Note: the PDK is modified. The flow below ran on ASAP7 with modified .lib files, in which the cells' delays, pin capacitances and power were randomly rescaled. The results are therefore not those of the original ASAP7. The other PDK files (.lef, .gds, wire RC) are unchanged.

## src/rtl/axi_cdc_intf.sv

```systemverilog
// AXI register-slice style decoupler: each of the five channels is an independent
// 2-entry FIFO with registered ready, one-cycle latency and full throughput.
module axi_cdc_fifo #(
  parameter int DATA_W = 8
) (
  input  logic              clk_i,
  input  logic              rst_ni,
  input  logic              i_valid,
  input  logic [DATA_W-1:0] i_data,
  output logic              o_ready,
  output logic              o_valid,
  output logic [DATA_W-1:0] o_data,
  input  logic              i_ready
);
  logic [DATA_W-1:0] r_mem [2];
  logic [1:0]        r_wptr, r_rptr;
  logic              r_ready;
  logic              w_empty, w_push, w_pop, w_full_nxt;
  logic [1:0]        w_wptr_nxt, w_rptr_nxt;

  assign w_empty    = (r_wptr == r_rptr);
  assign w_push     = i_valid && r_ready;
  assign w_pop      = !w_empty && i_ready;
  assign w_wptr_nxt = r_wptr + {1'b0, w_push};
  assign w_rptr_nxt = r_rptr + {1'b0, w_pop};
  // Full when index bits match but wrap bits differ; ready is registered from this.
  assign w_full_nxt = (w_wptr_nxt[0] == w_rptr_nxt[0]) && (w_wptr_nxt[1] != w_rptr_nxt[1]);

  assign o_ready = r_ready;
  assign o_valid = !w_empty;
  assign o_data  = r_mem[r_rptr[0]];

  always_ff @(posedge clk_i or negedge rst_ni) begin
    if (!rst_ni) begin
      r_wptr   <= '0;
      r_rptr   <= '0;
      r_ready  <= 1'b0;
      r_mem[0] <= '0;
      r_mem[1] <= '0;
    end else begin
      r_wptr  <= w_wptr_nxt;
      r_rptr  <= w_rptr_nxt;
      r_ready <= !w_full_nxt;
      if (w_push) r_mem[r_wptr[0]] <= i_data;
    end
  end
endmodule

module axi_cdc_intf #(
  parameter int AXI_ADDR_WIDTH = 32,
  parameter int AXI_DATA_WIDTH = 64,
  parameter int AXI_ID_WIDTH   = 6,
  parameter int AXI_USER_WIDTH = 1
) (
  input  logic                        clk_i,
  input  logic                        rst_ni,
  // slave AW
  input  logic [AXI_ID_WIDTH-1:0]     s_aw_id,
  input  logic [AXI_ADDR_WIDTH-1:0]   s_aw_addr,
  input  logic [7:0]                  s_aw_len,
  input  logic [2:0]                  s_aw_size,
  input  logic [1:0]                  s_aw_burst,
  input  logic                        s_aw_lock,
  input  logic [3:0]                  s_aw_cache,
  input  logic [2:0]                  s_aw_prot,
  input  logic [3:0]                  s_aw_qos,
  input  logic [3:0]                  s_aw_region,
  input  logic [5:0]                  s_aw_atop,
  input  logic [AXI_USER_WIDTH-1:0]   s_aw_user,
  input  logic                        s_aw_valid,
  output logic                        s_aw_ready,
  // slave W
  input  logic [AXI_DATA_WIDTH-1:0]   s_w_data,
  input  logic [AXI_DATA_WIDTH/8-1:0] s_w_strb,
  input  logic                        s_w_last,
  input  logic [AXI_USER_WIDTH-1:0]   s_w_user,
  input  logic                        s_w_valid,
  output logic                        s_w_ready,
  // slave B
  output logic [AXI_ID_WIDTH-1:0]     s_b_id,
  output logic [1:0]                  s_b_resp,
  output logic [AXI_USER_WIDTH-1:0]   s_b_user,
  output logic                        s_b_valid,
  input  logic                        s_b_ready,
  // slave AR
  input  logic [AXI_ID_WIDTH-1:0]     s_ar_id,
  input  logic [AXI_ADDR_WIDTH-1:0]   s_ar_addr,
  input  logic [7:0]                  s_ar_len,
  input  logic [2:0]                  s_ar_size,
  input  logic [1:0]                  s_ar_burst,
  input  logic                        s_ar_lock,
  input  logic [3:0]                  s_ar_cache,
  input  logic [2:0]                  s_ar_prot,
  input  logic [3:0]                  s_ar_qos,
  input  logic [3:0]                  s_ar_region,
  input  logic [AXI_USER_WIDTH-1:0]   s_ar_user,
  input  logic                        s_ar_valid,
  output logic                        s_ar_ready,
  // slave R
  output logic [AXI_ID_WIDTH-1:0]     s_r_id,
  output logic [AXI_DATA_WIDTH-1:0]   s_r_data,
  output logic [1:0]                  s_r_resp,
  output logic                        s_r_last,
  output logic [AXI_USER_WIDTH-1:0]   s_r_user,
  output logic                        s_r_valid,
  input  logic                        s_r_ready,
  // master AW
  output logic [AXI_ID_WIDTH-1:0]     m_aw_id,
  output logic [AXI_ADDR_WIDTH-1:0]   m_aw_addr,
  output logic [7:0]                  m_aw_len,
  output logic [2:0]                  m_aw_size,
  output logic [1:0]                  m_aw_burst,
  output logic                        m_aw_lock,
  output logic [3:0]                  m_aw_cache,
  output logic [2:0]                  m_aw_prot,
  output logic [3:0]                  m_aw_qos,
  output logic [3:0]                  m_aw_region,
  output logic [5:0]                  m_aw_atop,
  output logic [AXI_USER_WIDTH-1:0]   m_aw_user,
  output logic                        m_aw_valid,
  input  logic                        m_aw_ready,
  // master W
  output logic [AXI_DATA_WIDTH-1:0]   m_w_data,
  output logic [AXI_DATA_WIDTH/8-1:0] m_w_strb,
  output logic                        m_w_last,
  output logic [AXI_USER_WIDTH-1:0]   m_w_user,
  output logic                        m_w_valid,
  input  logic                        m_w_ready,
  // master B
  input  logic [AXI_ID_WIDTH-1:0]     m_b_id,
  input  logic [1:0]                  m_b_resp,
  input  logic [AXI_USER_WIDTH-1:0]   m_b_user,
  input  logic                        m_b_valid,
  output logic                        m_b_ready,
  // master AR
  output logic [AXI_ID_WIDTH-1:0]     m_ar_id,
  output logic [AXI_ADDR_WIDTH-1:0]   m_ar_addr,
  output logic [7:0]                  m_ar_len,
  output logic [2:0]                  m_ar_size,
  output logic [1:0]                  m_ar_burst,
  output logic                        m_ar_lock,
  output logic [3:0]                  m_ar_cache,
  output logic [2:0]                  m_ar_prot,
  output logic [3:0]                  m_ar_qos,
  output logic [3:0]                  m_ar_region,
  output logic [AXI_USER_WIDTH-1:0]   m_ar_user,
  output logic                        m_ar_valid,
  input  logic                        m_ar_ready,
  // master R
  input  logic [AXI_ID_WIDTH-1:0]     m_r_id,
  input  logic [AXI_DATA_WIDTH-1:0]   m_r_data,
  input  logic [1:0]                  m_r_resp,
  input  logic                        m_r_last,
  input  logic [AXI_USER_WIDTH-1:0]   m_r_user,
  input  logic                        m_r_valid,
  output logic                        m_r_ready
);
  localparam int AR_W = AXI_ID_WIDTH + AXI_ADDR_WIDTH + 8 + 3 + 2 + 1 + 4 + 3 + 4 + 4 + AXI_USER_WIDTH;
  localparam int AW_W = AR_W + 6;
  localparam int W_W  = AXI_DATA_WIDTH + AXI_DATA_WIDTH/8 + 1 + AXI_USER_WIDTH;
  localparam int B_W  = AXI_ID_WIDTH + 2 + AXI_USER_WIDTH;
  localparam int R_W  = AXI_ID_WIDTH + AXI_DATA_WIDTH + 2 + 1 + AXI_USER_WIDTH;

  logic [AW_W-1:0] w_aw_in, w_aw_out;
  logic [W_W-1:0]  w_w_in,  w_w_out;
  logic [B_W-1:0]  w_b_in,  w_b_out;
  logic [AR_W-1:0] w_ar_in, w_ar_out;
  logic [R_W-1:0]  w_r_in,  w_r_out;

  assign w_aw_in = {s_aw_id, s_aw_addr, s_aw_len, s_aw_size, s_aw_burst, s_aw_lock,
                    s_aw_cache, s_aw_prot, s_aw_qos, s_aw_region, s_aw_atop, s_aw_user};
  assign {m_aw_id, m_aw_addr, m_aw_len, m_aw_size, m_aw_burst, m_aw_lock,
          m_aw_cache, m_aw_prot, m_aw_qos, m_aw_region, m_aw_atop, m_aw_user} = w_aw_out;

  assign w_w_in = {s_w_data, s_w_strb, s_w_last, s_w_user};
  assign {m_w_data, m_w_strb, m_w_last, m_w_user} = w_w_out;

  assign w_b_in = {m_b_id, m_b_resp, m_b_user};
  assign {s_b_id, s_b_resp, s_b_user} = w_b_out;

  assign w_ar_in = {s_ar_id, s_ar_addr, s_ar_len, s_ar_size, s_ar_burst, s_ar_lock,
                    s_ar_cache, s_ar_prot, s_ar_qos, s_ar_region, s_ar_user};
  assign {m_ar_id, m_ar_addr, m_ar_len, m_ar_size, m_ar_burst, m_ar_lock,
          m_ar_cache, m_ar_prot, m_ar_qos, m_ar_region, m_ar_user} = w_ar_out;

  assign w_r_in = {m_r_id, m_r_data, m_r_resp, m_r_last, m_r_user};
  assign {s_r_id, s_r_data, s_r_resp, s_r_last, s_r_user} = w_r_out;

  // Forward channels push from the slave side, backward channels from the master side.
  axi_cdc_fifo #(.DATA_W(AW_W)) u_aw (
    .clk_i(clk_i), .rst_ni(rst_ni), .i_valid(s_aw_valid), .i_data(w_aw_in), .o_ready(s_aw_ready),
    .o_valid(m_aw_valid), .o_data(w_aw_out), .i_ready(m_aw_ready));
  axi_cdc_fifo #(.DATA_W(W_W)) u_w (
    .clk_i(clk_i), .rst_ni(rst_ni), .i_valid(s_w_valid), .i_data(w_w_in), .o_ready(s_w_ready),
    .o_valid(m_w_valid), .o_data(w_w_out), .i_ready(m_w_ready));
  axi_cdc_fifo #(.DATA_W(B_W)) u_b (
    .clk_i(clk_i), .rst_ni(rst_ni), .i_valid(m_b_valid), .i_data(w_b_in), .o_ready(m_b_ready),
    .o_valid(s_b_valid), .o_data(w_b_out), .i_ready(s_b_ready));
  axi_cdc_fifo #(.DATA_W(AR_W)) u_ar (
    .clk_i(clk_i), .rst_ni(rst_ni), .i_valid(s_ar_valid), .i_data(w_ar_in), .o_ready(s_ar_ready),
    .o_valid(m_ar_valid), .o_data(w_ar_out), .i_ready(m_ar_ready));
  axi_cdc_fifo #(.DATA_W(R_W)) u_r (
    .clk_i(clk_i), .rst_ni(rst_ni), .i_valid(m_r_valid), .i_data(w_r_in), .o_ready(m_r_ready),
    .o_valid(s_r_valid), .o_data(w_r_out), .i_ready(s_r_ready));
endmodule

```

## config.mk

```make
export PLATFORM = asap7
export DESIGN_NAME = axi_cdc_intf
export DESIGN_NICKNAME = d
export VERILOG_FILES = /design/src/rtl/axi_cdc_intf.sv
export SDC_FILE = /design/constraint.sdc
export NUM_CORES = 1
export LEC_CHECK = 0
export BUFFER_PORTS_ARGS = -buffer_cell BUFx2_ASAP7_75t_R
export CAP_MARGIN = 20
export CORE_ASPECT_RATIO = 1.75
export CORE_MARGIN = 1
export CORE_UTILIZATION = 55
export CORNER = TC
export DETAILED_ROUTE_END_ITERATION = 7
export GPL_TIMING_DRIVEN = 0
export PLACE_DENSITY = 0.9
export SYNTH_ARGS = -nofsm -noshare
export SYNTH_HDL_FRONTEND = slang
export SYNTH_SLANG_ARGS = --single-unit
export TC_NLDM_LIB_FILES = /design/modified/asap7sc7p5t_AO_RVT_TT_nldm_211120.lib /design/modified/asap7sc7p5t_INVBUF_RVT_TT_nldm_220122.lib /design/modified/asap7sc7p5t_OA_RVT_TT_nldm_211120.lib /design/modified/asap7sc7p5t_SIMPLE_RVT_TT_nldm_211120.lib /design/modified/asap7sc7p5t_SEQ_RVT_TT_nldm_220123.lib
```

## constraint.sdc

```tcl
# times in ps, capacitances in fF
create_clock -name clk_i -period 450 [get_ports clk_i]
set_clock_uncertainty 10 [all_clocks]
set_input_delay 22.5 -clock clk_i [delete_from_list [all_inputs] [get_ports clk_i]]
set_output_delay 22.5 -clock clk_i [all_outputs]
set_load 1 [all_outputs]
```

## asap7_excerpts/config.mk

```make
# Excerpt of asap7/config.mk
# The design's config.mk overrides what is set with ?=.
export DONT_USE_CELLS          = *x1p*_ASAP7* *xp*_ASAP7*
export DONT_USE_CELLS          += SDF* ICG*
export PLACE_DENSITY ?= 0.60
export MIN_ROUTING_LAYER       ?= M2
export MIN_CLK_ROUTING_LAYER   ?= M4
export MAX_ROUTING_LAYER       ?= M7
```

## asap7_excerpts/tech.lef

```lef
# Excerpt of asap7/lef/asap7_tech_1x_201209.lef
LAYER M1
  TYPE ROUTING ;
  DIRECTION VERTICAL ;
  PITCH 0.036 ;
  WIDTH 0.018 ;
END M1
LAYER M2
  TYPE ROUTING ;
  DIRECTION HORIZONTAL ;
  WIDTH 0.018 ;
  PITCH 0.045 0.036 ;
END M2
LAYER M3
  TYPE ROUTING ;
  DIRECTION VERTICAL ;
  PITCH 0.036 ;
  WIDTH 0.018 ;
END M3
LAYER M4
  TYPE ROUTING ;
  DIRECTION HORIZONTAL ;
  PITCH 0.048 ;
  WIDTH 0.024 ;
END M4
LAYER M5
  TYPE ROUTING ;
  DIRECTION VERTICAL ;
  PITCH 0.048 ;
  WIDTH 0.024 ;
END M5
LAYER M6
  TYPE ROUTING ;
  DIRECTION HORIZONTAL ;
  PITCH 0.064 ;
  WIDTH 0.032 ;
END M6
LAYER M7
  TYPE ROUTING ;
  DIRECTION VERTICAL ;
  PITCH 0.064 ;
  WIDTH 0.032 ;
  TYPE ROUTING ;
  DIRECTION VERTICAL ;
END M7
# Excerpt of asap7/lef/asap7sc7p5t_28_R_1x_220121a.lef
SITE asap7sc7p5t
  CLASS CORE ;
  SIZE 0.054 BY 0.270 ;
END asap7sc7p5t
```

## asap7_excerpts/setRC.tcl

```tcl
# Excerpt of asap7/setRC.tcl
# Resistance in kohm and capacitance in fF, per um of wire. Final timing uses extracted values instead.
set_layer_rc -layer M2 -resistance 4.62311E-02 -capacitance 1.84542E-01
set_layer_rc -layer M3 -resistance 3.63251E-02 -capacitance 1.53955E-01
set_layer_rc -layer M4 -resistance 2.03083E-02 -capacitance 1.89434E-01
set_layer_rc -layer M5 -resistance 1.93005E-02 -capacitance 1.71593E-01
set_layer_rc -layer M6 -resistance 1.18619E-02 -capacitance 1.76146E-01
set_layer_rc -layer M7 -resistance 1.25311E-02 -capacitance 1.47030E-01
set_wire_rc -signal -resistance 3.23151E-02 -capacitance 1.73323E-01
set_wire_rc -clock -resistance 5.13971E-02 -capacitance 1.44549E-01
```

## asap7_excerpts/modified/cells.lib

```liberty
/* modified .lib: these are not the original PDK's values */
/* An excerpt, not the whole library; the values are the modified ones that the flow read. It holds,
   for a selection of cell families, the type with the most total area after synthesis of run 1.
   Some cells of the worst setup path after synthesis of run 1 are included. Delay tables are given
   for some arcs of that path, cut to the rows and columns near its slews and loads. Further tables
   are examples, with their first few index points only. Units and nominal conditions, the same in
   each file, are given once. Everything else is left out. */
/* /design/modified/asap7sc7p5t_AO_RVT_TT_nldm_211120.lib (modified) */
library (asap7sc7p5t_AO_RVT_TT_nldm_211120) {
  delay_model : table_lookup;
  capacitive_load_unit (1,ff);
  leakage_power_unit : "1pW";
  time_unit : "1ps";
  voltage_unit : "1V";
  input_threshold_pct_fall : 50;
  input_threshold_pct_rise : 50;
  nom_voltage : 0.7;
  output_threshold_pct_fall : 50;
  output_threshold_pct_rise : 50;
  slew_lower_threshold_pct_fall : 10;
  slew_lower_threshold_pct_rise : 10;
  slew_upper_threshold_pct_fall : 90;
  slew_upper_threshold_pct_rise : 90;
  lu_table_template (delay_template_7x7_x1) {
    variable_1 : input_net_transition;
    variable_2 : total_output_net_capacitance;
  }
  power_lut_template (power_template_7x7_x1) {
    variable_1 : input_transition_time;
    variable_2 : total_output_net_capacitance;
  }
  cell (AO21x1_ASAP7_75t_R) {
    area : 0.08748;
    leakage_power () {
      value : 169.866;
    }
    pin (Y) {
      direction : output;
      function : "(A1 * A2) + (B)";
      timing () {
        related_pin : "A2";
        timing_sense : positive_unate;
        timing_type : combinational;
        cell_rise (delay_template_7x7_x1) {
          index_1 ("20, 40");
          index_2 ("0.72, 1.44, 2.88");
          values ( \
            "30.5613, 35.2882, 43.975", \
            "36.3371, 41.1888, 50.0979" \
          );
        }
      }
      internal_power () {
        related_pin : "B";
        when : "(!A1 * !A2)";
        rise_power (power_template_7x7_x1) {
          index_1 ("5, 10");
          index_2 ("0.72, 1.44, 2.88");
          values ( \
            "0.0808576, 0.0841008, 0.086756", \
            "0.0775296, 0.0805896, 0.0833424" \
          );
        }
      }
    }
    pin (A1) {
      direction : input;
      capacitance : 0.483742;
    }
    pin (A2) {
      direction : input;
      capacitance : 0.495917;
    }
    pin (B) {
      direction : input;
      capacitance : 0.496541;
    }
  }
}
/* /design/modified/asap7sc7p5t_INVBUF_RVT_TT_nldm_220122.lib (modified) */
library (asap7sc7p5t_INVBUF_RVT_TT_nldm_211120) {
  lu_table_template (delay_template_7x7_x1) {
    variable_1 : input_net_transition;
    variable_2 : total_output_net_capacitance;
  }
  cell (BUFx2_ASAP7_75t_R) {
    area : 0.0729;
    leakage_power () {
      value : 222.374;
    }
    pin (Y) {
      direction : output;
      function : "A";
      timing () {
        related_pin : "A";
        timing_sense : positive_unate;
        timing_type : combinational;
        cell_rise (delay_template_7x7_x1) {
          index_1 ("10, 20, 40, 80");
          index_2 ("1.44, 2.88, 5.76, 11.52");
          values ( \
            "22.9152, 26.8902, 34.3409, 48.265", \
            "26.8713, 30.8731, 38.1575, 52.0783", \
            "33.4312, 37.5584, 44.9187, 58.899", \
            "42.3204, 46.5705, 53.9841, 68.0396" \
          );
        }
      }
    }
    pin (A) {
      direction : input;
      capacitance : 0.400709;
    }
  }
  cell (INVx1_ASAP7_75t_R) {
    area : 0.04374;
    leakage_power () {
      value : 54.2283;
    }
    pin (Y) {
      direction : output;
      function : "!A";
    }
    pin (A) {
      direction : input;
      capacitance : 0.681921;
    }
  }
  cell (INVx2_ASAP7_75t_R) {
    area : 0.05832;
    pin (Y) {
      direction : output;
      function : "!A";
      timing () {
        related_pin : "A";
        timing_sense : negative_unate;
        timing_type : combinational;
        cell_rise (delay_template_7x7_x1) {
          index_1 ("40, 80, 160");
          index_2 ("1.44, 2.88");
          values ( \
            "28.5483, 38.5603", \
            "38.4478, 52.3058", \
            "51.8913, 71.012" \
          );
        }
      }
    }
    pin (A) {
      direction : input;
      capacitance : 1.31209;
    }
  }
}
/* /design/modified/asap7sc7p5t_OA_RVT_TT_nldm_211120.lib (modified) */
library (asap7sc7p5t_OA_RVT_TT_nldm_211120) {
  lu_table_template (delay_template_7x7_x1) {
    variable_1 : input_net_transition;
    variable_2 : total_output_net_capacitance;
  }
  cell (OA21x2_ASAP7_75t_R) {
    area : 0.10206;
    leakage_power () {
      value : 359.2;
    }
    pin (Y) {
      direction : output;
      function : "(A1 * B) + (A2 * B)";
      timing () {
        related_pin : "A1";
        timing_sense : positive_unate;
        timing_type : combinational;
        cell_rise (delay_template_7x7_x1) {
          index_1 ("5, 10");
          index_2 ("1.44, 2.88");
          values ( \
            "26.504, 31.138", \
            "28.415, 33.0459" \
          );
        }
      }
    }
    pin (A1) {
      direction : input;
      capacitance : 0.565778;
    }
    pin (A2) {
      direction : input;
      capacitance : 0.596589;
    }
    pin (B) {
      direction : input;
      capacitance : 0.584107;
    }
  }
}
/* /design/modified/asap7sc7p5t_SIMPLE_RVT_TT_nldm_211120.lib (modified) */
library (asap7sc7p5t_SIMPLE_RVT_TT_nldm_211120) {
  lu_table_template (delay_template_7x7_x1) {
    variable_1 : input_net_transition;
    variable_2 : total_output_net_capacitance;
  }
  power_lut_template (power_template_7x7_x1) {
    variable_1 : input_transition_time;
    variable_2 : total_output_net_capacitance;
  }
  cell (AND2x2_ASAP7_75t_R) {
    area : 0.08748;
    leakage_power () {
      value : 329.529;
    }
    pin (Y) {
      direction : output;
      function : "(A * B)";
    }
    pin (A) {
      direction : input;
      capacitance : 0.352828;
    }
    pin (B) {
      direction : input;
      capacitance : 0.384215;
    }
  }
  cell (AND3x1_ASAP7_75t_R) {
    area : 0.08748;
    pin (Y) {
      direction : output;
      function : "(A * B * C)";
      timing () {
        related_pin : "C";
        timing_sense : positive_unate;
        timing_type : combinational;
        cell_rise (delay_template_7x7_x1) {
          index_1 ("40, 80");
          index_2 ("0.72, 1.44");
          values ( \
            "40.5128, 45.8665", \
            "46.7351, 52.2011" \
          );
        }
      }
    }
    pin (A) {
      direction : input;
      capacitance : 0.430521;
    }
    pin (B) {
      direction : input;
      capacitance : 0.403701;
    }
    pin (C) {
      direction : input;
      capacitance : 0.403172;
    }
  }
  cell (NAND2x1_ASAP7_75t_R) {
    area : 0.08748;
    leakage_power () {
      value : 99.4467;
    }
    pin (Y) {
      direction : output;
      function : "(!A) + (!B)";
      timing () {
        related_pin : "A";
        timing_sense : negative_unate;
        timing_type : combinational;
        cell_rise (delay_template_7x7_x1) {
          index_1 ("5, 10");
          index_2 ("0.72, 1.44");
          values ( \
            "15.877, 20.4122", \
            "18.5015, 23.1856" \
          );
        }
      }
    }
    pin (A) {
      direction : input;
      capacitance : 0.881263;
    }
    pin (B) {
      direction : input;
      capacitance : 0.881395;
    }
  }
  cell (NOR2x1_ASAP7_75t_R) {
    area : 0.08748;
    leakage_power () {
      value : 125.556;
    }
    pin (Y) {
      direction : output;
      function : "(!A * !B)";
      timing () {
        related_pin : "A";
        timing_sense : negative_unate;
        timing_type : combinational;
        cell_rise (delay_template_7x7_x1) {
          index_1 ("5, 10, 20");
          index_2 ("0.72, 1.44, 2.88");
          values ( \
            "14.3391, 18.6737, 27.2131", \
            "16.6621, 21.031, 29.6147", \
            "20.3504, 25.2119, 33.8417" \
          );
        }
      }
      internal_power () {
        related_pin : "B";
        rise_power (power_template_7x7_x1) {
          index_1 ("5, 10");
          index_2 ("0.72, 1.44, 2.88");
          values ( \
            "0.2258, 0.230225, 0.233405", \
            "0.218641, 0.225451, 0.22734" \
          );
        }
      }
    }
    pin (A) {
      direction : input;
      capacitance : 0.981333;
    }
    pin (B) {
      direction : input;
      capacitance : 0.996836;
    }
  }
  cell (OR2x2_ASAP7_75t_R) {
    area : 0.08748;
    leakage_power () {
      value : 177.219;
    }
    pin (Y) {
      direction : output;
      function : "(A) + (B)";
      timing () {
        related_pin : "A";
        timing_sense : positive_unate;
        timing_type : combinational;
        cell_rise (delay_template_7x7_x1) {
          index_1 ("5, 10");
          index_2 ("1.44, 2.88");
          values ( \
            "21.1198, 24.9709", \
            "23.1336, 27.0028" \
          );
        }
      }
    }
    pin (A) {
      direction : input;
      capacitance : 0.450978;
    }
    pin (B) {
      direction : input;
      capacitance : 0.46348;
    }
  }
  cell (TIEHIx1_ASAP7_75t_R) {
    area : 0.04374;
    leakage_power () {
      value : 2.02548;
    }
    pin (H) {
      direction : output;
      function : "1";
    }
  }
  cell (XNOR2x2_ASAP7_75t_R) {
    area : 0.16038;
    leakage_power () {
      value : 473.074;
    }
    pin (Y) {
      direction : output;
      function : "(A * B) + (!A * !B)";
      timing () {
        related_pin : "A";
        timing_sense : positive_unate;
        timing_type : combinational;
        when : "B";
        cell_rise (delay_template_7x7_x1) {
          index_1 ("5, 10");
          index_2 ("1.44, 2.88, 5.76");
          values ( \
            "30.388, 35.5164, 44.3235", \
            "31.9902, 37.1179, 45.9268" \
          );
        }
      }
    }
    pin (A) {
      direction : input;
      capacitance : 0.836483;
    }
    pin (B) {
      direction : input;
      capacitance : 0.808699;
    }
  }
}
/* /design/modified/asap7sc7p5t_SEQ_RVT_TT_nldm_220123.lib (modified) */
library (asap7sc7p5t_SEQ_RVT_TT_nldm_220123) {
  lu_table_template (delay_template_7x7) {
    variable_1 : input_net_transition;
    variable_2 : total_output_net_capacitance;
  }
  power_lut_template (passive_power_template_7x1) {
    variable_1 : input_transition_time;
  }
  cell (DFFASRHQNx1_ASAP7_75t_R) {
    area : 0.37908;
    leakage_power () {
      value : 369.35;
    }
    pin (QN) {
      direction : output;
      function : "IQN";
      timing () {
        related_pin : "CLK";
        timing_sense : non_unate;
        timing_type : rising_edge;
        cell_fall (delay_template_7x7) {
          index_1 ("5, 10, 20");
          index_2 ("2.88, 5.76, 11.52");
          values ( \
            "130.399, 156.452, 198.384", \
            "133.754, 159.807, 201.748", \
            "140.274, 166.331, 208.276" \
          );
        }
      }
    }
    pin (CLK) {
      direction : input;
      capacitance : 0.453641;
      internal_power () {
        when : "(!D * !RESETN * !SETN * !QN)";
        rise_power (passive_power_template_7x1) {
          index_1 ("5, 10");
          values ( \
            "0.19759, 0.19544" \
          );
        }
      }
    }
    pin (D) {
      direction : input;
      capacitance : 0.550445;
    }
    pin (RESETN) {
      direction : input;
      capacitance : 0.724994;
    }
    pin (SETN) {
      direction : input;
      capacitance : 1.05786;
    }
    ff (IQN,IQNN) {
      clear : "!SETN";
      clocked_on : "CLK";
      next_state : "!D";
      preset : "!RESETN";
    }
  }
}
```

Results with the modified .lib:
* Word-level counts from Yosys, hierarchy flattened *
Cells that the tools add are included.

storage, ports and cells
  word-level logic and storage cells = 135
  bits in registers = 623
  output and inout port bits = 309

operators by class
  mux-type cells = 30
  $lt $le $gt $ge = 15
  $add $sub $neg = 10
  eq/ne operators = 15
  bitwise operators = 10
  reduce and logical (&&, ||, !) cells = 30

operators by type and width
  kind                                                                  count
  74-bit 2-to-1 mux                                                     12
  148-bit bitwise mux                                                   3
  68-bit 2-to-1 mux                                                     4
  74-bit demux with 1-bit select                                        3
  136-bit bitwise mux                                                   1
  68-bit demux with 1-bit select                                        1
  9-bit 2-to-1 mux                                                      4
  2-bit by 1-bit adder with 2-bit output                                10
  2-bit >= comparator, second input constant                            10
  1-bit logical AND                                                     20
  1-bit NOT with 2-bit output                                           10
  18-bit bitwise mux                                                    1
  2-bit == test                                                         5
  1-bit logical NOT                                                     10
  2-bit by 1-bit < comparator with 1-bit output, second input constant  5
  9-bit demux with 1-bit select                                         1
  1-bit == test                                                         5
  1-bit != test                                                         5

* Longest topological paths before layout *
Gate-level depths: netlist of run 1.

  depth after elaboration = 7
  mapped depth = 8
  mapped depth without buffers = 5

* Hierarchy *
A second synthesis of run 1 with hierarchy kept.

second synthesis, totals
  cells, all modules = 3083
  area, all modules = 453.074 µm²

modules (own cells, without submodules)
  module                    area each (µm²)  cells an instance  times used
  axi_cdc_fifo at u_aw ...  111.537          754                2
  axi_cdc_fifo at u_w       111.362          754                1
  axi_cdc_fifo at u_ar      100.646          695                1
  axi_cdc_fifo at u_b       17.992           126                1

* Least setup slack after synthesis of run 1 *
OpenSTA, ideal clock, no wires.

  path type = register to register
  start point = register u_aw.r_ready (netlist: u_aw.o_ready)
  end point = register u_aw.r_mem[79] (netlist bit)
  slack = 42.9 ps
  stages on the path, launching flop included = 7
  library setup time = 45.6 ps
  period minus slack after synthesis = 407.1 ps
  path buffers = 3
  arrival time = 351.6 ps
  path through = DFFASRHQNx1 INVx2 AND3x1 BUFx2 BUFx2 BUFx2 AO21x1

on the way
  word-level cells in the longest chain between the ends = 1

RTL lines
  element                          RTL line  RTL
  from (decl)                      17        logic r_ready;
  from (signal assigned)           43        r_ready <= !w_full_nxt;
  1-bit logical AND                22        assign w_push = i_valid && r_ready;
  to (signal, indexed assignment)  44        if (w_push) r_mem[r_wptr[0]] <= i_data;
  to (decl)                        15        logic [DATA_W-1:0] r_mem [2];

No other way between the ends.
A chain may end at the register's enable or synchronous reset.

* Worst setup path after layout of run 1 *
  start point = register u_r.r_ready (netlist: u_r.o_ready)
  end point = register u_r.r_mem[137] (netlist bit)

on the way
  word-level cells in the longest chain between the ends = 1

RTL lines
  element                          RTL line
  from (decl)                      17
  from (signal assigned)           43
  1-bit logical AND                22
  to (signal, indexed assignment)  44
  to (decl)                        15

No other way between the ends.

* Use of the excerpt's cells after synthesis of run 1 *
instances and area
  cell type         count  area of all instances (µm²)
  DFFASRHQNx1       623    236.167
  AO21x1            601    52.575
  NOR2x1            531    46.452
  AND2x2            299    26.157
  BUFx2             163    11.883
  OA21x2            86     8.777
  NAND2x1           91     7.961
  INVx1             93     4.068
  XNOR2x2           12     1.925
  AND3x1            18     1.575
  OR2x2             8      0.700
  INVx2             10     0.583
  TIEHIx1           1      0.044
  other types (15)  314    35.911
  total             2850   434.776

* Worst setup path after synthesis of run 1, arc by arc *
OpenSTA, ideal clock, no wires.

start of the path
  path type = register to register
  clock arrival at the launching flip-flop = 0.0 ps

arc by arc
  cell type    arc      edge in and out  slew at the input (ps)  output load (fF)  arc delay (ps)  arrival at the output (ps)
  DFFASRHQNx1  CLK->QN  rise->fall       0.0                     2.89              127.2           127.2
  INVx2        A->Y     fall->rise       74.2                    1.81              40.4            167.5
  AND3x1       C->Y     rise->rise       47.0                    0.40              39.2            206.8
  BUFx2        A->Y     rise->rise       15.1                    1.20              24.3            231.0
  BUFx2        A->Y     rise->rise       11.9                    8.78              42.3            273.4
  BUFx2        A->Y     rise->rise       50.7                    4.96              45.3            318.7
  AO21x1       A2->Y    rise->rise       31.9                    0.55              32.9            351.6

at the end point
  arrival time = 351.6 ps
  required time = 394.4 ps
  slack = 42.9 ps

Results with the modified .lib:
==> summary.txt, run 1 <==
status: complete, but fails checks
failing checks: negative setup slack
Die Ht: 39.2 µm
Worst setup SP type: register
CTS buffer count: 37
worst vdd ir: 0.00814 V
Hold Fails Final Rpt: 0
Starting Density: 0.554
CTS max path bufs: 3
CP Class: reg2reg
filler cell count: 2090
min Tclk post-route: 476 ps
Gate Count Post-Synth: 2850
all-layer global routing usage: 0.176
diode count: 0
Ys Warns: 1
Post-DP Area: 518 µm²
Port Buf Inserts: 619
Netlist cell types: 28
crit path max fanout: 10
Syn Area/Cell: 0.153 µm²
clk sinks: 623
LEAKAGE: 723 nW
most frequent cells in the layout: BUFx2 (1963), DFFASRHQNx1 (623), TIEHIx1 (623)
Die X: 23.3 µm
Simple-Gate Fraction of Synth Area: 0.194
Hold/Removal Path Class: in2reg
commonest non-fill, non-tap cell in the layout: BUFx2
Compound-Gate Fraction of Synth Area: 0.207
adder-cell share of the synthesized area: 0
Clock Pin Slew Worst Setup and Hold Paths: 24 ps
Critical R2R Capture: u_r.r_mem[137]
Final Max Slew Viols: 0
gr ovfl total: 0
via/cell ratio: 7.67
largest family of logic cells by synthesized area: compound AO/OA/AOI/OAI gates
largest net degree at the start of global routing: 83
share of cells above drive strength 1: 0.499
Detailed Place HPWL: 7960 µm
fmax: 2100 MHz
required time of the critical path: 511 ps
Register-to-Register Path Depth: 6
Slew HR: 0.328
Synth Register Bits: 623
total number of vias: 45.1k
hold_ws: 4.05 ps
period utilization: 1.06
CORE AREA: 785 µm²
die footprint: 911 µm²
Max-cap violations: 0
Fin Setup TNS: -2493 ps
Ports: 620
Worst Slack Setup Final: -26.3 ps
antenna-violating nets left: 0
hold depth: 6
RSZ-0062 raised after global routing: true
final weighted congestion in routability-driven placement: 0.582
part of the Yosys area used for sequential elements: 0.543
post-route cell area: 656 µm²
initial DRC count: 1065
routed wire length: 17500 µm
Rows: 137
H-tree depth: 2
Setup violations, final: 273
Netlist Area Pre-Place: 435 µm²
first-pass GRT wire length: 20500 µm
Critical Path End Type: register
DRC viols: 0
vias in the first global route: 35.7k
FF-to-FF setup slack: -26 ps
final net count: 5890
Reg2Reg Launch Point: u_r.o_ready
xor and xnor area share after synthesis: 0.00677
area grow syn2layout: 50.8%
WP data arrival: 537 ps
Tightest Pin Transition: 215 ps
Root Buffer Master: BUFx8
DR WL/cell: 2.98 µm
worst skew pair latency: 110 ps
end of the worst hold path: u_ar.r_mem[26]
CTS tree: done
DR pass1 iterations: 5
hold path start: s_ar_len[4]
PD cells: 14000 nW/µm²
where the power goes:
part	internal [mW]	switching (mW)	leakage (nW)	total, mW
Sequential	2.06	0.704	137	2.76
Clock	0.580	0.576	39.9	1.16
Combinational	2.56	2.73	546	5.29
kinds of logic after synthesis:
group | count (synthesis)
AO/OA/AOI/OAI | 931
XOR/XNOR | 18
buffers and inverters | 316
flip-flops | 623
other | 1
AND/OR/NAND/NOR | 961
synthesized netlist by cell type:
master / n / area, µm²
AND3x1: 18 / 1.57
AOI211x1: 1 / 0.175
OA211x2: 5 / 0.583
AO221x1: 1 / 0.146
OR2x2: 8 / 0.700
XNOR2x2: 12 / 1.92
OA21x2: 86 / 8.78
AOI21x1: 232 / 27.1
BUFx3: 38 / 3.32
DFFASRHQNx1: 623 / 236
AO211x2: 1 / 0.233
NAND2x1: 91 / 7.96
INVx2: 10 / 0.583
BUFx2: 163 / 11.9
BUFx4f: 11 / 1.28
AO21x1: 601 / 52.6
TIEHIx1: 1 / 0.0437
XOR2x2: 2 / 0.321
OR3x1: 6 / 0.525
OR5x1: 1 / 0.117
BUFx6f: 1 / 0.146
AND4x1: 2 / 0.204
AOI22x1: 4 / 0.583
XNOR2x1: 4 / 0.700
AND2x2: 299 / 26.2
INVx1: 93 / 4.07
NOR2x1: 531 / 46.5
OR4x1: 5 / 0.510
registers in the layout, indices dropped and copies added (netlist names):
name          cells
u_aw.r_wptr       2
u_w.r_rptr        2
u_ar.r_rptr       2
u_r.r_mem       148
u_r.r_wptr        2
u_r.r_rptr        2
u_ar.r_wptr       2
u_b.r_rptr        2
u_ar.r_mem      136
u_r.o_ready       1
u_ar.o_ready      1
u_aw.r_rptr       2
u_b.r_wptr        2
u_w.r_wptr        2
u_b.o_ready       1
u_aw.o_ready      1
u_b.r_mem        18
u_w.o_ready       1
u_w.r_mem       148
u_aw.r_mem      148
metrics by stage:
step | total power, mW | std cells | worst slack (ps) | util
after floorplan | 5.55 | 3472 | 42.9 | -
after global placement | 6.70 | 4365 | -902 | 0.656
after detailed placement | 6.73 | 4373 | 5.87 | 0.660
after CTS | 8.13 | 5331 | 0.167 | 0.767
after global routing | 9.36 | 5876 | -28.2 | 0.835
final | 9.21 | 5876 | -26.3 | 0.835
how the worst max path moves through the flow:
stage	start	to
floorplan	u_aw.o_ready	u_aw.r_mem[79]
global placement	rst_ni	u_ar.r_mem[97]
detailed placement	u_r.o_ready	u_r.r_mem[133]
CTS	u_aw.r_rptr[0]	m_aw_addr[17]
global route	u_r.r_rptr[0]	s_r_user
finish	u_r.o_ready	u_r.r_mem[137]
layer usage:
layer	track usage	wire, µm
M7	0.00140	12
M6	0	18
M5	0.0406	927
M4	0.0693	3370
M3	0.393	9140
M2	0.358	4030
timing repair:
action,in CTS,in global routing
setup endpoints to repair,279,513
endpoints found under the hold margin,892,360
pin swaps,0,1
hold buffers,890,519
setup buffers,7,20
gates cloned,0,8
worst max-delay path, cell delays in order, from the launching register on:
cell and delay, ps:
DFFASRHQNx1 138, INVx2 53, AND3x1 47, BUFx2 30, BUFx2 53, BUFx2 60
AO21x1 43
final cells by class:
| class | count | area [µm²] | area share |
|---|---|---|---|
| inverter | 103 | 4.72 | 0.00720 |
| tie | 623 | 27.3 | 0.0416 |
| clock inverter | 6 | 0.408 | 0.000623 |
| sequential | 623 | 236 | 0.360 |
| buffer | 211 | 22.7 | 0.0346 |
| clock buffer | 56 | 15.5 | 0.0236 |
| multi-input combinational | 1910 | 183 | 0.279 |
| tap | 274 | 7.99 | 0.0122 |
| timing repair buffer | 2070 | 158 | 0.241 |
(Power assumes the default switching activity.)
==> inputs of run 2 (changes only) <==
--- a/config.mk
+++ b/config.mk
@@ -11,9 +11,11 @@
 export CORE_MARGIN = 1
 export CORE_UTILIZATION = 55
 export CORNER = TC
+export CTS_CLUSTER_DIAMETER = 30
 export DETAILED_ROUTE_END_ITERATION = 7
 export GPL_TIMING_DRIVEN = 0
 export PLACE_DENSITY = 0.9
+export REMOVE_ABC_BUFFERS = 1
 export SYNTH_ARGS = -nofsm -noshare
 export SYNTH_HDL_FRONTEND = slang
 export SYNTH_SLANG_ARGS = --single-unit
Results with the modified .lib:
==> run 2 against run 1 <==
  * Clock power hardly changed
  * The flow still finishes with violations (negative setup slack)
  * Clock-buffer cell count increased by 4
  * Wire length grew 18%
==> summary.txt, run 2 (synthesized netlist as in run 1, its figures left out) <==
status: complete, but fails checks
failing checks: negative setup slack
largest net degree at the start of global routing: 88
area of the multi-input gates: 190 µm²
Worst setup SP type: register
CORE AREA: 785 µm²
Detailed Place HPWL: 7540 µm
period utilization: 1.28
vias in the first global route: 35.9k
Top Registers: u_aw.r_mem (148), u_r.r_mem (148), u_w.r_mem (148)
CTS tree: done
LEAKAGE: 863 nW
Die Ht: 39.2 µm
antenna-violating nets left: 0
filler cell count: 1643
crit-path leading delay family: buffers and inverters
Starting Density: 0.554
total number of vias: 48.8k
Hold Fails Final Rpt: 0
Setup violations, final: 403
gr ovfl total: 0
final core utilization: 0.903
DRC viols: 0
most frequent cells in the layout: BUFx2 (1933), DFFASRHQNx1 (623), TIEHIx1 (623)
Max-cap violations: 0
H-tree depth: 2
Worst Slack Setup Final: -128 ps
CP most frequent cell: BUFx12f
area grow syn2layout: 63.1%
Critical Path End Type: output port
Critical Path Slowest Stage Cell: DFFASRHQNx1
routed wire length: 20600 µm
Port Buf Inserts: 619
worst path cell trace: BUFx6f > BUFx12f > BUFx12f > BUFx12f > BUFx12f > BUFx12f > BUFx12f > BUFx12f > BUFx12f > BUFx12f > NAND2x2 > OA21x2 > BUFx3
# placed instances: 4322
PD cells: 14700 nW/µm²
worst vdd ir: 0.00835 V
CP Class: reg2out
diode count: 0
min Tclk post-route: 578 ps
Tightest Pin Transition: 243 ps
Final Max Slew Viols: 0
share of cells above drive strength 1: 0.530
final net count: 6153
fmax: 1730 MHz
grt M3 use: 0.399
Final Total Pwr: 10.5 mW
worst skew pair latency: 115 ps
Top Usage Layer GRT: M3
commonest non-fill, non-tap cell in the layout: BUFx2
crit path max fanout: 6
Slew HR: 0.242
required time of the critical path: 418 ps
CTS buffer count: 38
Die X: 23.3 µm
all-layer global routing usage: 0.187
CTS max path bufs: 3
Crit path buffers/inverters: 11
RSZ-0062 raised after global routing: true
routing usage on M4: 0.0770
die footprint: 911 µm²
clk sinks: 623
DR pass1 iterations: 4
DR WL/cell: 3.35 µm
via/cell ratio: 7.94
final weighted congestion in routability-driven placement: 0.589
initial DRC count: 1714
register area: 236 µm²
GR Util M2: 0.395
Clock Pin Slew Worst Setup and Hold Paths: 22 ps
final non-filler cell total: 6144
Ports: 620
WP data arrival: 546 ps
Root Buffer Master: BUFx8
first-pass GRT wire length: 21500 µm
Largest stage delay, worst path: 125 ps
Hold/Removal Path Class: in2reg
Rows: 137
run 2: cell type report:
class,instances,share of cell area
tap,274,0.0113
inverter,103,0.00763
multi-input combinational,1910,0.267
tie,623,0.0384
timing repair buffer,2535,0.318
clock buffer,60,0.0220
sequential,623,0.333
timing repair inverter,8,0.00171
clock inverter,8,0.000884
run 2: what timing repair did:
item / in CTS / in global routing
cloned: 19 / 27
setup endpoints to repair: 674 / 472
setup buffers: 81 / 73
hold endpoints to repair: 983 / 408
hold buffers: 897 / 689
pin swaps: 7 / 10
run 2: per-layer routing:
metal | up-vias | wire [µm] | part of all wire
M1 | 14600 | - | -
M5 | 44 | 1400 | 0.068
M4 | 1306 | 4360 | 0.21
M2 | 24400 | 4520 | 0.22
M3 | 8408 | 10200 | 0.50
M6 | 24 | 33 | 0.0016
M7 | - | 69 | 0.0034
run 2: through the flow:
step	setup WS (ps)	hold slack, ps	setup TNS [ps]	instance area [µm²]
floorplan	-1150	-28.6	-528234	445
global placement	-1629	27.9	-1316180	498
detailed placement	-193	0.509	-25419	526
CTS	-124	-85.4	-5285	628
global route	-140	-1.78	-13619	709
finish	-128	3.76	-10887	709
run 2: worst min-delay path, cell delays in order:
cell    delay (ps)
BUFx2           18
BUFx2           21
BUFx2           21
BUFx2           21
BUFx2           23
AO21x1          31
run 2: power by group:
group,internal [mW],total [mW],switching [mW]
Clock,0.580,1.18,0.601
Combinational,3.29,6.43,3.14
Sequential,2.06,2.85,0.790
run 2: final timing paths:
check / cells past startpoint / from / slack [ps] / endpoint
worst max-delay path: 13 / u_aw.r_rptr[0] / -128 / m_aw_region[2]
worst min-delay path: 6 / s_ar_region[1] / 4 / u_ar.r_mem[70]
worst max register to register: 8 / u_w.r_rptr[0] / -40 / u_w.o_ready
worst min register to register: 1 / u_b.r_rptr[1] / 120 / u_b.r_rptr[1]
max in group asynchronous: 10 / rst_ni / 136 / u_w.r_mem[50]
min in group asynchronous: 8 / rst_ni / 13 / u_aw.r_mem[132]
==> inputs of run 3 (changes only) <==
--- a/config.mk
+++ b/config.mk
@@ -14,6 +14,7 @@
 export CTS_CLUSTER_DIAMETER = 30
 export DETAILED_ROUTE_END_ITERATION = 7
 export GPL_TIMING_DRIVEN = 0
+export HOLD_SLACK_MARGIN = 12.0
 export PLACE_DENSITY = 0.9
 export REMOVE_ABC_BUFFERS = 1
 export SYNTH_ARGS = -nofsm -noshare
==> constraint.sdc (replaced) <==
# times in ps, capacitances in fF
create_clock -name clk_i -period 450 [get_ports clk_i]
set_clock_uncertainty 10 [all_clocks]
set_input_delay 67.5 -clock clk_i [delete_from_list [all_inputs] [get_ports clk_i]]
set_output_delay 67.5 -clock clk_i [all_outputs]
set_load 1 [all_outputs]
Results with the modified .lib:
==> run 3 against run 2 <==
  * The run still ends with negative setup slack unresolved
  * Critical path type unchanged
  * Clock power is essentially flat
  * Highest routed layer unchanged
  * Register-to-register slack lost 34 ps
  * Combinational power shrank 2%
==> summary.txt, run 3 (synthesized netlist as in run 1, its figures left out) <==
Max-cap violations: 0
Tightest Pin Transition: 224 ps
crit path max fanout: 7
share of cells above drive strength 1: 0.490
final net count: 5679
vias in the first global route: 37.0k
WP data arrival: 583 ps
fmax: 1510 MHz
min Tclk post-route: 661 ps
Ports: 620
Worst setup SP type: register
gr ovfl total: 0
area of the multi-input gates: 187 µm²
Slew HR: 0.299
die footprint: 911 µm²
Final Max Slew Viols: 0
diode count: 0
total number of vias: 44.5k
Die Ht: 39.2 µm
failing checks: negative setup slack
Die X: 23.3 µm
Critical Path Slowest Stage Cell: DFFASRHQNx1
Hold Fails Final Rpt: 0
required time of the critical path: 373 ps
period utilization: 1.47
Top Registers: u_aw.r_mem (148), u_r.r_mem (148), u_w.r_mem (148)
CTS tree: done
CP most frequent cell: BUFx12f
status: complete, but fails checks
Setup violations, final: 392
filler cell count: 1990
register area: 236 µm²
DR WL M3: 9300 µm
DR WL/cell: 3.23 µm
via/cell ratio: 7.85
area grow syn2layout: 55.5%
Port Buf Inserts: 619
Root Buffer Master: BUFx8
LEAKAGE: 814 nW
most frequent cells in the layout: BUFx2 (1409), DFFASRHQNx1 (623), TIEHIx1 (623)
DR pass1 iterations: 6
Critical Path End Type: output port
all-layer global routing usage: 0.198
clk sinks: 623
CP Class: reg2out
routed wire length: 18300 µm
Hold/Removal Path Class: in2reg
Detailed Place HPWL: 7540 µm
M4 WL: 3670 µm
first-pass GRT wire length: 22600 µm
initial DRC count: 1264
DRC viols: 0
Final Total Pwr: 10.3 mW
Clock Pin Slew Worst Setup and Hold Paths: 22 ps
CORE AREA: 785 µm²
Largest stage delay, worst path: 139 ps
crit-path leading delay family: buffers and inverters
Starting Density: 0.554
Crit path buffers/inverters: 11
post-route cell area: 676 µm²
PD cells: 15200 nW/µm²
H-tree depth: 2
worst path cell trace: BUFx6f > BUFx12f > BUFx12f > BUFx12f > BUFx12f > BUFx12f > BUFx12f > BUFx12f > BUFx12f > BUFx3 > NAND2x1 > OA21x2 > BUFx2
CTS max path bufs: 3
final weighted congestion in routability-driven placement: 0.589
CTS buffer count: 38
wl on M2: 4260 µm
hold_ws: 22.4 ps
Rows: 137
worst vdd ir: 0.00908 V
RSZ-0062 raised after global routing: true
Worst Slack Setup Final: -211 ps
largest net degree at the start of global routing: 88
worst skew pair latency: 114 ps
Post-DP Area: 526 µm²
top sig layer: M7
antenna-violating nets left: 0
commonest non-fill, non-tap cell in the layout: BUFx2
==> run 3: worst register-to-register path, delay by kind of cell, from the launching register on <==
family,cells,stage delay (ps)
flops,1,132
xor+xnor,1,33
simple gates,1,28
compound gates,2,73
buf+inv,8,210
==> run 3: final cells by class <==
| type | instances | share of cell area |
|---|---|---|
| inverters | 103 | 0.00802 |
| flip-flops and latches | 623 | 0.349 |
| repair inverters | 10 | 0.00291 |
| tie cells | 623 | 0.0403 |
| clock buffers | 60 | 0.0231 |
| clock inverters | 8 | 0.000927 |
| multi-input cells | 1910 | 0.277 |
| well taps | 274 | 0.0118 |
| repair buffers | 2059 | 0.287 |
==> run 3: what timing repair did <==
| action | CTS | global route |
|---|---|---|
| pin swaps | 10 | 10 |
| endpoints found under the setup margin | 681 | 568 |
| hold buffers | 909 | 166 |
| cloned | 40 | 11 |
| setup buffers | 109 | 79 |
| endpoints found under the hold margin | 862 | 119 |
==> run 3: layer usage <==
metal	vias to the layer above	track usage
M6	4	0
M7	-	0
M5	16	0.0553
M3	6929	0.421
M1	13700	-
M4	949	0.0830
M2	23000	0.412
==> run 3: worst paths after layout <==
check	cells after the start	slack, ps	from	to
max	13	-211	u_aw.r_rptr[0]	m_aw_cache[2]
min	4	22	s_b_ready	u_b.r_rptr[0]
max reg2reg	12	-74	u_w.r_rptr[0]	u_w.o_ready
min reg2reg	1	119	u_ar.r_wptr[1]	u_ar.r_wptr[1]
max in group asynchronous	9	79	rst_ni	u_w.r_mem[50]
min in group asynchronous	6	24	rst_ni	u_aw.r_mem[137]
==> run 3: report_power, final <==
group | total [mW] | switching [mW] | internal [mW]
Clock | 1.18 | 0.599 | 0.580
Combinational | 6.31 | 3.02 | 3.29
Sequential | 2.80 | 0.744 | 2.06
==> run 3: per-stage QoR <==
step           cells  setup TNS [ps]   util  worst slack, ps
6_report        5670          -27500  0.862             -211
5_1_grt         5670          -31464  0.862             -220
4_1_cts         5441          -22695  0.823             -187
3_5_place_dp    4322          -33160  0.670             -193
3_3_place_gp    4152        -1357840  0.635            -1629
2_1_floorplan   3259         -541464      -            -1150
